===== src/rtl/seq_cmp.sv =====
// seq_cmp: digit-serial magnitude comparator, MSB digit first, with early exit on the first differing digit.
module seq_cmp #(
  parameter int WIDTH = 16,
  parameter int DIGIT = 4,
  localparam int NDIG = WIDTH / DIGIT,
  localparam int IW = NDIG > 1 ? $clog2(NDIG) : 1,
  localparam int DW = $clog2(NDIG) + 1
) (
  input  logic             clk,
  input  logic             rst,
  input  logic             start,
  input  logic [WIDTH-1:0] a,
  input  logic [WIDTH-1:0] b,
  input  logic             signed_mode,
  output logic             busy,
  output logic             done,
  output logic             a_eq_b,
  output logic             a_gt_b,
  output logic             a_lt_b,
  output logic [DW-1:0]    digits
);
  typedef enum logic [1:0] {IDLE, CMP, DONE} state_t;
  state_t state, state_n;
  logic [WIDTH-1:0] ra, rb, sa, sb, smask;
  logic [DIGIT-1:0] da, db;
  logic [IW-1:0] idx;
  logic accept, last;
  assign accept = start && state != CMP;
  assign last = idx == IW'(NDIG - 1);
  assign sa = ra << (DIGIT * int'(idx));
  assign sb = rb << (DIGIT * int'(idx));
  assign da = sa[WIDTH-1 -: DIGIT];
  assign db = sb[WIDTH-1 -: DIGIT];
  // flipping the sign bit maps two's-complement order onto unsigned order
  assign smask = WIDTH'(signed_mode) << (WIDTH - 1);
  assign busy = state == CMP;
  assign done = state == DONE;
  always_comb begin
    state_n = state;
    if (accept) state_n = CMP;
    else if (state == DONE) state_n = IDLE;
    else if (state == CMP) state_n = (da != db || last) ? DONE : CMP;
  end
  always_ff @(posedge clk) begin
    if (rst) begin
      state <= IDLE;
      ra <= '0;
      rb <= '0;
      idx <= '0;
      a_eq_b <= 1'b0;
      a_gt_b <= 1'b0;
      a_lt_b <= 1'b0;
      digits <= '0;
    end else begin
      state <= state_n;
      if (accept) begin
        ra <= a ^ smask;
        rb <= b ^ smask;
        idx <= '0;
        a_eq_b <= 1'b0;
        a_gt_b <= 1'b0;
        a_lt_b <= 1'b0;
        digits <= '0;
      end else if (state == CMP) begin
        if (da != db || last) begin
          a_gt_b <= da > db;
          a_lt_b <= da < db;
          a_eq_b <= da == db;
          digits <= DW'(idx) + DW'(1);
        end else idx <= idx + IW'(1);
      end
    end
  end
endmodule


===== config.mk =====
export PLATFORM = ihp-sg13g2
export DESIGN_NAME = seq_cmp
export DESIGN_NICKNAME = d
export VERILOG_FILES = /design/src/rtl/seq_cmp.sv
export SDC_FILE = /design/constraint.sdc
export NUM_CORES = 1
export LEC_CHECK = 0
export BUFFER_PORTS_ARGS = -buffer_cell sg13g2_buf_2
export CORE_ASPECT_RATIO = 1.25
export CORE_MARGIN = 24
export CORE_UTILIZATION = 50
export DETAILED_ROUTE_END_ITERATION = 7
export MAX_ROUTING_LAYER = Metal4
export PLACE_DENSITY = 0.79
export SLEW_MARGIN = 20
export SYNTH_ARGS = -nofsm -noshare
export SYNTH_HDL_FRONTEND = slang
export SYNTH_SLANG_ARGS = --single-unit

===== constraint.sdc =====
create_clock -name clk -period 1.4 [get_ports clk]
set_clock_uncertainty 0.1 [all_clocks]
set_input_delay 0.07 -clock clk [delete_from_list [all_inputs] [get_ports clk]]
set_output_delay 0.07 -clock clk [all_outputs]
set_load 0.01 [all_outputs]

==> qor.yml, run 1 <==
outcome: "finished, violations left"
violations: "setup timing"
synth_warnings: 1
place_area_um2: 4640
core-area_um2: 7480
fmax_ghz: 0.675
synth.cell_area_um2: 3930
antenna_found_initial: 0
ys_ff_latch: 42
final_area_um2: 5530
clkLatencyLatePin_ps: 240
path_clk_slew_ps: 40
cts_tree: "done"
powerDensity_nw_per_um2: 493
grt_pass1_wl_um: 13000
cts.sinks: 42
drtAntennaViolNets: 0
port_buffers: 43
wl_metal4_um: 418
crit_path_top_delay_cell: "mux4_1"
drive_above_1_share: 0.189
cts_buffer_depth: 2
netlist_instances: 224
viasPerCell: 5.30
min_from: "rst"
cp-end-kind: "flop"
critical_path_class: "reg2reg"
ir_worst_vdd_mv: 10.2
wl_metal3_um: 3220
grt_max_degree: 9
path_cells: "buf_16 -> mux4_1 -> xnor2_1 -> nand4_1 -> buf_2 -> nor2_2 -> buf_1 -> a21oi_2 -> nor2_1"
seq_area_frac_synth: 0.524
cts_made_buffers: 9
tns_ps: -202
cts_max_level: 3
place.gp.congestion: 0.603
antenna_cells: 0
setup_slack_ps: -80.5
die-area_um2: 18700
r2r-start: "idx[0]$_SDFFE_PP0P_"
worst_pin_slew_ps: 207
cp.required_ps: 1410
drt-initial-drc-count: 135
totalWireLength_um: 8210
fp-row-count: 25
synthToLayoutAreaGrowth_pct: 40.7
leakage_nw: 164
die_w_um: 127
via_count: 2015
timing.rr.end: "idx[1]$_SDFFE_PP0P_"
n_fill_cell: 319
cp_slowest_stage_delay_ps: 250
slew_headroom: 0.917
io_pins: 44
setup_violations: 6
die_height_um: 147
cts-root-buf: "buf_4"
wl_per_cell_um: 21.6
drc: 0
yosysUniqueCellTypes: 24
hold_path.class: "in2reg"
dr.pass1.iters: 4
report.final.slew_viol_count: 0
period_needed_ps: 1480
synth.avg_cell_area_um2: 17.5
grt_pass1_vias: 2061
grt_util_all_layers: 0.0880
max-cap-violations: 0
r2r_setup_slack_ps: -80
drt-metal2-wl_um: 4560
fin_crit_sh: 1.06
start_kind: "flop"
nNetsFinal: 411
hpwl_um: 5650
initial_core_util: 0.525
cp.arrival_ps: 1490
drv_fanout: 0
highest_layer: "Metal4"
cp_max_fo: 8
grt-ovfl-total: 0
hold_viol: 0
ys.flop_type: "dfrbpq_1"
min_path_cells: 3
taps: 0
rsz0062_at_grt: "yes"
hold_end: "ra[0]$_SDFFE_PP0P_"
reg2reg_depth: 9
[final cells by class]
cell class / count / area, um2 / share of cell area
Inverter: 6 / 34.5 / 0.00624
Clock buffer: 10 / 138 / 0.0249
Tie cell: 42 / 305 / 0.0551
Timing Repair Buffer: 115 / 1330 / 0.240
Sequential cell: 42 / 2060 / 0.373
Multi-Input combinational cell: 159 / 1630 / 0.295
Clock inverter: 6 / 32.7 / 0.00591
[report_power, final]
| group | switching [mW] | internal [mW] |
|---|---|---|
| registers | 0.0302 | 1.72 |
| logic | 0.201 | 0.234 |
| clock network | 0.287 | 0.257 |
[what timing repair did]
item / CTS / global route
pin swaps: 2 / 5
endpoints found under the setup margin: 9 / 10
setup buffers: 2 / 6
hold buffers: 35 / 0
resized for setup: 5 / 7
hold endpoints to repair: 33 / 0
[layout by cell type (no fill, tap or decap), types with 3 or more instances in the layout]
| master | instances |
|---|---|
| a21oi_1 | 34 |
| a221oi_1 | 4 |
| and2_1 | 6 |
| buf_1 | 28 |
| buf_2 | 49 |
| buf_4 | 9 |
| buf_8 | 3 |
| dfrbpq_1 | 40 |
| dlygate4sd3_1 | 35 |
| inv_1 | 11 |
| mux4_1 | 8 |
| nand2_1 | 65 |
| nor2_1 | 13 |
| nor2b_1 | 3 |
| nor3_1 | 3 |
| o21ai_1 | 5 |
| tiehi | 42 |
| xnor2_1 | 4 |
[flip-flops by register name (all words and copies together), names as in the netlist]
| signal | flops |
|---|---|
| a_lt_b | 1 |
| ra | 16 |
| idx | 2 |
| digits | 3 |
| a_eq_b | 1 |
| state | 2 |
| a_gt_b | 1 |
| rb | 16 |
[per-layer routing]
| layer | GRT usage | vias up |
|---|---|---|
| Metal1 | - | 1056 |
| Metal2 | 0.164 | 887 |
| Metal3 | 0.0939 | 72 |
| Metal4 | 0.00396 | 0 |
| Metal5 | - | - |
[logic make-up (layout without fill, tap and decap cells)]
kind of cell,Yosys count,in the layout,synth area share
simple gates,99,99,0.193
flops,42,42,0.524
other cells,1,42,0.00185
mux,9,9,0.0822
xor+xnor,6,6,0.0222
buf+inv,22,137,0.0674
compound gates,45,45,0.109
[worst max-delay path, delay by kind of cell (launching register included)]
| family | cells | cell delay (ps) |
|---|---|---|
| AO/OA/AOI/OAI | 1 | 60 |
| multiplexers | 1 | 250 |
| AND/OR/NAND/NOR | 3 | 320 |
| XOR/XNOR | 1 | 90 |
| flip-flops | 1 | 210 |
| buffers and inverters | 3 | 340 |
[cells in the mapped netlist, types with 4 or more instances]
cell      number  area (um2)
and2_1         6        54.4
a221oi_1       4        58.1
nor2b_1        4        36.3
nor2_1        15         109
inv_1          6        32.7
o21ai_1        5        45.4
mux4_1         8         305
dfrbpq_1      42        2060
xnor2_1        4        58.1
nand2_1       65         472
buf_1         11        79.8
nor3_1         4        36.3
a21oi_1       36         327
[worst max-delay path by stage]
stage,start,to,slack (ps),cells past startpoint
final,idx[0]$_SDFFE_PP0P_,idx[1]$_SDFFE_PP0P_,-80,9
after global routing,idx[0]$_SDFFE_PP0P_,idx[1]$_SDFFE_PP0P_,-160,9
after detailed placement,idx[0]$_SDFFE_PP0P_,idx[0]$_SDFFE_PP0P_,-90,7
after global placement,idx[0]$_SDFFE_PP0P_,idx[0]$_SDFFE_PP0P_,-40,7
after CTS,idx[0]$_SDFFE_PP0P_,digits[0]$_SDFFE_PP0P_,-20,7
after floorplan,idx[0]$_SDFFE_PP0P_,a_lt_b$_SDFFE_PP0P_,-50,9
[stage by stage]
stage	setup slack (ps)	hold slack [ps]	instances	total power, mW	utilization
after global placement	-40.3	141	322	2.09	0.620
after detailed placement	-89.5	143	322	2.10	0.620
after CTS	-16.3	20.0	375	2.71	0.730
after global routing	-156	38.5	380	2.84	0.739
final	-80.5	50.1	380	2.73	0.739
after floorplan	-47.8	75.8	265	1.99	-
Note: power is estimated with default switching activity, not from simulation.
==> run 2: changes to the inputs <==
--- a/config.mk
+++ b/config.mk
@@ -10,8 +10,10 @@
 export CORE_MARGIN = 24
 export CORE_UTILIZATION = 50
 export DETAILED_ROUTE_END_ITERATION = 7
+export GPL_TIMING_DRIVEN = 0
 export MAX_ROUTING_LAYER = Metal4
 export PLACE_DENSITY = 0.79
+export SETUP_SLACK_MARGIN = 0.15
 export SLEW_MARGIN = 20
 export SYNTH_ARGS = -nofsm -noshare
 export SYNTH_HDL_FRONTEND = slang
==> constraint.sdc (replaced) <==
create_clock -name clk -period 1.2 [get_ports clk]
set_clock_uncertainty 0.1 [all_clocks]
set_input_delay 0.06 -clock clk [delete_from_list [all_inputs] [get_ports clk]]
set_output_delay 0.06 -clock clk [all_outputs]
set_load 0.01 [all_outputs]
==> run 2 against run 1 <==
Against the previous run:
- the flow still finishes with violations (setup timing)
- clock power grew 18%
- total power grew 23%
- largest cell class unchanged
- global-route usage grew 0.87 points
- non-clock buffer count grew 8
- highest routed layer unchanged
- register-to-register slack lost 340 ps
==> qor.yml, run 2 (synthesis results as in run 1) <==
multi_input_area_um2: 1730
drive_above_1_share: 0.289
viasPerCell: 5.67
cp-end-kind: "flop"
violations: "setup timing"
slew_headroom: 0.908
hold_viol: 0
fin_crit_sh: 1.35
taps: 0
place.gp.congestion: 0.619
outcome: "finished, violations left"
cts_max_level: 3
max-cap-violations: 0
final_cells: 387
synthToLayoutAreaGrowth_pct: 53.9
fp-row-count: 25
mostFrequentLayoutCells: "nand2_1, buf_2, tiehi"
die-area_um2: 18700
drv_fanout: 0
io_pins: 44
grt_pass1_vias: 2181
antenna_cells: 0
rsz0062_at_grt: "yes"
dr.pass1.iters: 4
antenna_found_initial: 0
dp_worst_setup_slack_ps: -701
grt_max_degree: 9
place_area_um2: 4690
final_common_cell: "nand2_1"
cp.arrival_ps: 1600
tns_ps: -3590
core-area_um2: 7480
cts_buffer_depth: 2
clkLatencyLatePin_ps: 230
setup_violations: 10
grt-ovfl-total: 0
top_regs: "ra (16), rb (16), digits (3)"
path_clk_slew_ps: 50
die_height_um: 147
cts-root-buf: "buf_4"
p_total_mw: 3.36
ir_worst_vdd_mv: 6.97
initial_core_util: 0.525
nNetsFinal: 419
report.final.slew_viol_count: 0
setup_slack_ps: -418
place_inst: 318
critical_path_class: "reg2reg"
final_area_um2: 6050
wl_per_cell_um: 27.2
fmax_ghz: 0.618
post-route-util: 0.808
n_fill_cell: 246
cts_tree: "done"
totalWireLength_um: 10500
cp.required_ps: 1180
grt_pass1_wl_um: 14400
cts_made_buffers: 9
worst_pin_slew_ps: 230
port_buffers: 42
seq_area_um2: 2060
grt_util_all_layers: 0.0968
hold_path.class: "in2reg"
cts.sinks: 42
via_count: 2195
period_needed_ps: 1620
powerDensity_nw_per_um2: 555
cp_max_fo: 6
drc: 0
drtAntennaViolNets: 0
hold_ws_ps: 58.5
leakage_nw: 153
hpwl_um: 6190
drt-initial-drc-count: 185
start_kind: "flop"
die_w_um: 127
## run 2: what timing repair did
item,4_1_cts,5_1_grt
hold endpoints to repair,33,1
pin swaps,9,19
endpoints found under the setup margin,42,37
hold buffers,36,1
resized for setup,37,38
setup buffers,15,3
## run 2: area by class of cell
cell class                      count  area share
Sequential cell                    42       0.341
Multi-Input combinational cell    159       0.286
Timing Repair Buffer              107       0.232
Buffer                             16      0.0573
Tie cell                           42      0.0504
Clock buffer                        9      0.0216
Inverter                            6     0.00600
Clock inverter                      6     0.00540
## run 2: critical path, cell delays in order, from the launching register on
cell	delay, ps
dfrbpq_2	210
buf_16	80
buf_16	60
buf_16	70
mux4_1	250
xnor2_1	110
nand4_1	110
buf_4	100
buf_2	110
or2_2	140
a221oi_1	130
## run 2: path summary, 6_finish.rpt
| path | startpoint | end | slack (ps) | cells after the start |
|---|---|---|---|---|
| setup / recovery | idx[0]$_SDFFE_PP0P_ | digits[0]$_SDFFE_PP0P_ | -420 | 10 |
| hold / removal | rst | ra[7]$_SDFFE_PP0P_ | 60 | 3 |
| setup reg to reg | idx[0]$_SDFFE_PP0P_ | digits[0]$_SDFFE_PP0P_ | -420 | 10 |
| hold reg to reg | digits[1]$_SDFFE_PP0P_ | digits[1]$_SDFFE_PP0P_ | 200 | 2 |
## run 2: power breakdown
| group | switching (mW) | internal [mW] |
|---|---|---|
| Sequential | 0.0395 | 2.01 |
| Combinational | 0.295 | 0.374 |
| Clock | 0.351 | 0.291 |
## run 2: per-layer routing
layer	wire length, um	share of wire	GRT usage
Metal5	0	0	-
Metal4	1060	0.10	0.00223
Metal3	3630	0.34	0.0935
Metal2	5840	0.55	0.195
==> run 3: changes to the inputs <==
--- a/config.mk
+++ b/config.mk
@@ -5,10 +5,13 @@
 export SDC_FILE = /design/constraint.sdc
 export NUM_CORES = 1
 export LEC_CHECK = 0
+export ABC_AREA = 1
 export BUFFER_PORTS_ARGS = -buffer_cell sg13g2_buf_2
+export CELL_PAD_IN_SITES_DETAIL_PLACEMENT = 0
+export CELL_PAD_IN_SITES_GLOBAL_PLACEMENT = 1
 export CORE_ASPECT_RATIO = 1.25
 export CORE_MARGIN = 24
-export CORE_UTILIZATION = 50
+export CORE_UTILIZATION = 39
 export DETAILED_ROUTE_END_ITERATION = 7
 export GPL_TIMING_DRIVEN = 0
 export MAX_ROUTING_LAYER = Metal4
==> run 3 against run 2 <==
Against the previous run:
- the flow still finishes with violations (setup timing)
- highest routed layer unchanged
- setup slack improved by 98 ps
- die area increased by 26%
- flip-flop and latch count unchanged
- synthesized area increased by 11%
- routed wire length decreased by 10%
==> qor.yml, run 3 <==
seq_area_frac_synth: 0.473
hold_path.class: "in2reg"
cts_tree: "done"
setup_violations: 10
cts.sinks: 42
synthTopCellsByArea: "dfrbpq_1, nor2_1, a21oi_1"
drt-initial-drc-count: 98
antenna_cells: 0
netlist_instances: 313
muxShareOfSynthArea: 0
crit_path_top_delay_cell: "dfrbpq_2"
synth_compound_area_frac: 0.152
synth_warnings: 1
drive_above_1_share: 0.277
core-area_um2: 10700
ir_worst_vdd_mv: 4.60
synth_xor_area_frac: 0.0100
place.gp.congestion: 0.583
via_count: 2285
cts_buffer_depth: 2
clkLatencyLatePin_ps: 240
report.final.slew_viol_count: 0
io_pins: 44
die_w_um: 142
nNetsFinal: 512
p_total_mw: 3.45
rsz0062_at_grt: "yes"
cp_max_fo: 8
hpwl_um: 6780
violations: "setup timing"
mostFrequentLayoutCells: "inv_1, buf_2, tiehi"
outcome: "finished, violations left"
fp-row-count: 30
setup_slack_ps: -320
cp-end-kind: "flop"
hold_viol: 0
wl_per_cell_um: 19.7
cp.arrival_ps: 1530
fin_crit_sh: 1.27
path_cells: "buf_16 -> buf_16 -> buf_16 -> buf_8 -> nor2_2 -> nor2_1 -> nand2_1 -> nand2_1 -> nand2_1 -> nand2_2 -> nor2_2 -> nand3_1 -> buf_4 -> nand2_2 -> nand2_2 -> a21oi_2"
synth_most_common_cell: "nor2_1"
grt_util_all_layers: 0.0774
synth.avg_cell_area_um2: 13.9
ys.flop_type: "dfrbpq_1"
die_height_um: 166
synth_comb_area_leader: "simple AND/OR/NAND/NOR gates"
critical_path_class: "reg2reg"
synthSimpleGateAreaFrac: 0.238
drtAntennaViolNets: 0
yosys-top-cells-count: "nor2_1, inv_1, dfrbpq_1"
antenna_found_initial: 0
dr.pass1.iters: 4
viasPerCell: 4.76
synth_area_leader_cell: "dfrbpq_1"
port_buffers: 43
synth_top_cell_area_share: 0.473
grt_pass1_vias: 2318
fmax_ghz: 0.658
yosysUniqueCellTypes: 20
place_inst: 411
grt-ovfl-total: 0
path_clk_slew_ps: 50
leakage_nw: 307
cts_made_buffers: 9
slew_headroom: 0.926
worst_pin_slew_ps: 185
tns_ps: -2700
cts-root-buf: "buf_4"
final_common_cell: "inv_1"
cp_num_buf_inv: 5
taps: 0
cp_slowest_stage_delay_ps: 200
powerDensity_nw_per_um2: 523
drv_fanout: 0
cts_max_level: 3
totalWireLength_um: 9440
ys_ff_latch: 42
n_fill_cell: 580
synthToLayoutAreaGrowth_pct: 51.6
grt_pass1_wl_um: 14600
grt_max_degree: 9
initial_core_util: 0.408
drc: 0
final_cells: 480
top_regs: "ra (16), rb (16), digits (3)"
period_needed_ps: 1520
die-area_um2: 23700
max-cap-violations: 0
cp.required_ps: 1210
synth.cell_area_um2: 4350
critPathTopFamily: "simple AND/OR/NAND/NOR gates"
start_kind: "flop"
dp_worst_setup_slack_ps: -849
run 3: cell types whose count changed in the layout (fill, tap and decap cells not counted), sizes merged, moves of 4 or more:
cell    delta
nor2      +41
and2       -6
a221oi     -4
inv       +46
mux4       -8
o21ai     +30
nand3     +10
nand2     -14
run 3: path summary, 6_finish.rpt:
path | slack [ps] | to | depth (start not counted) | startpoint
worst max-delay path | -320 | digits[2]$_SDFFE_PP0P_ | 16 | idx[0]$_SDFFE_PP0P_
worst min-delay path | 40 | ra[8]$_SDFFE_PP0P_ | 4 | rst
worst max register to register | -320 | digits[2]$_SDFFE_PP0P_ | 16 | idx[0]$_SDFFE_PP0P_
worst min register to register | 190 | digits[1]$_SDFFE_PP0P_ | 2 | digits[1]$_SDFFE_PP0P_
run 3: area by class of cell:
cell class	instances	area, um2	area share
Sequential cell	42	2060	0.313
Clock inverter	6	32.7	0.00495
Inverter	52	327	0.0495
Timing Repair Buffer	111	1530	0.232
Clock buffer	9	131	0.0198
Multi-Input combinational cell	204	1850	0.281
Buffer	14	359	0.0545
Tie cell	42	305	0.0462
run 3: through the flow:
stage	hold slack [ps]	utilization	area, um2
after floorplan	88.9	-	4660
after global placement	167	0.474	5050
after detailed placement	166	0.483	5150
after CTS	29.3	0.589	6280
after global routing	30.9	0.618	6600
final	38.0	0.618	6600
run 3: worst register-to-register path, delay by kind of cell, from the launching register on:
family | cells | stage delay, ps
compound gates | 1 | 70
buf+inv | 5 | 410
flops | 1 | 200
simple gates | 10 | 620
run 3: metal layers:
layer | global-route usage | wire length, um | vias to the layer above
Metal1 | - | - | 1302
Metal2 | 0.155 | 5790 | 945
Metal3 | 0.0762 | 3410 | 38
Metal4 | 0.00114 | 238 | 0
Metal5 | - | 0 | -
run 3: timing repair:
item                       in CTS  in global routing
pin swaps                       7                 10
setup buffers                  11                  8
hold endpoints to repair       40                  0
resized for setup              55                 27
setup endpoints to repair      42                 38
hold buffers                   35                  0
run 3: kinds of logic (layout without fill, tap and decap cells):
family | Yosys count | count (layout)
XOR/XNOR | 3 | 3
buffers and inverters | 66 | 192
other | 1 | 42
AND/OR/NAND/NOR | 128 | 128
AO/OA/AOI/OAI | 73 | 73
flip-flops | 42 | 42
run 3: power breakdown:
part,switching [mW],internal (mW)
clock,0.324,0.290
sequential,0.0426,2.04
combinational,0.344,0.410
total,0.711,2.74
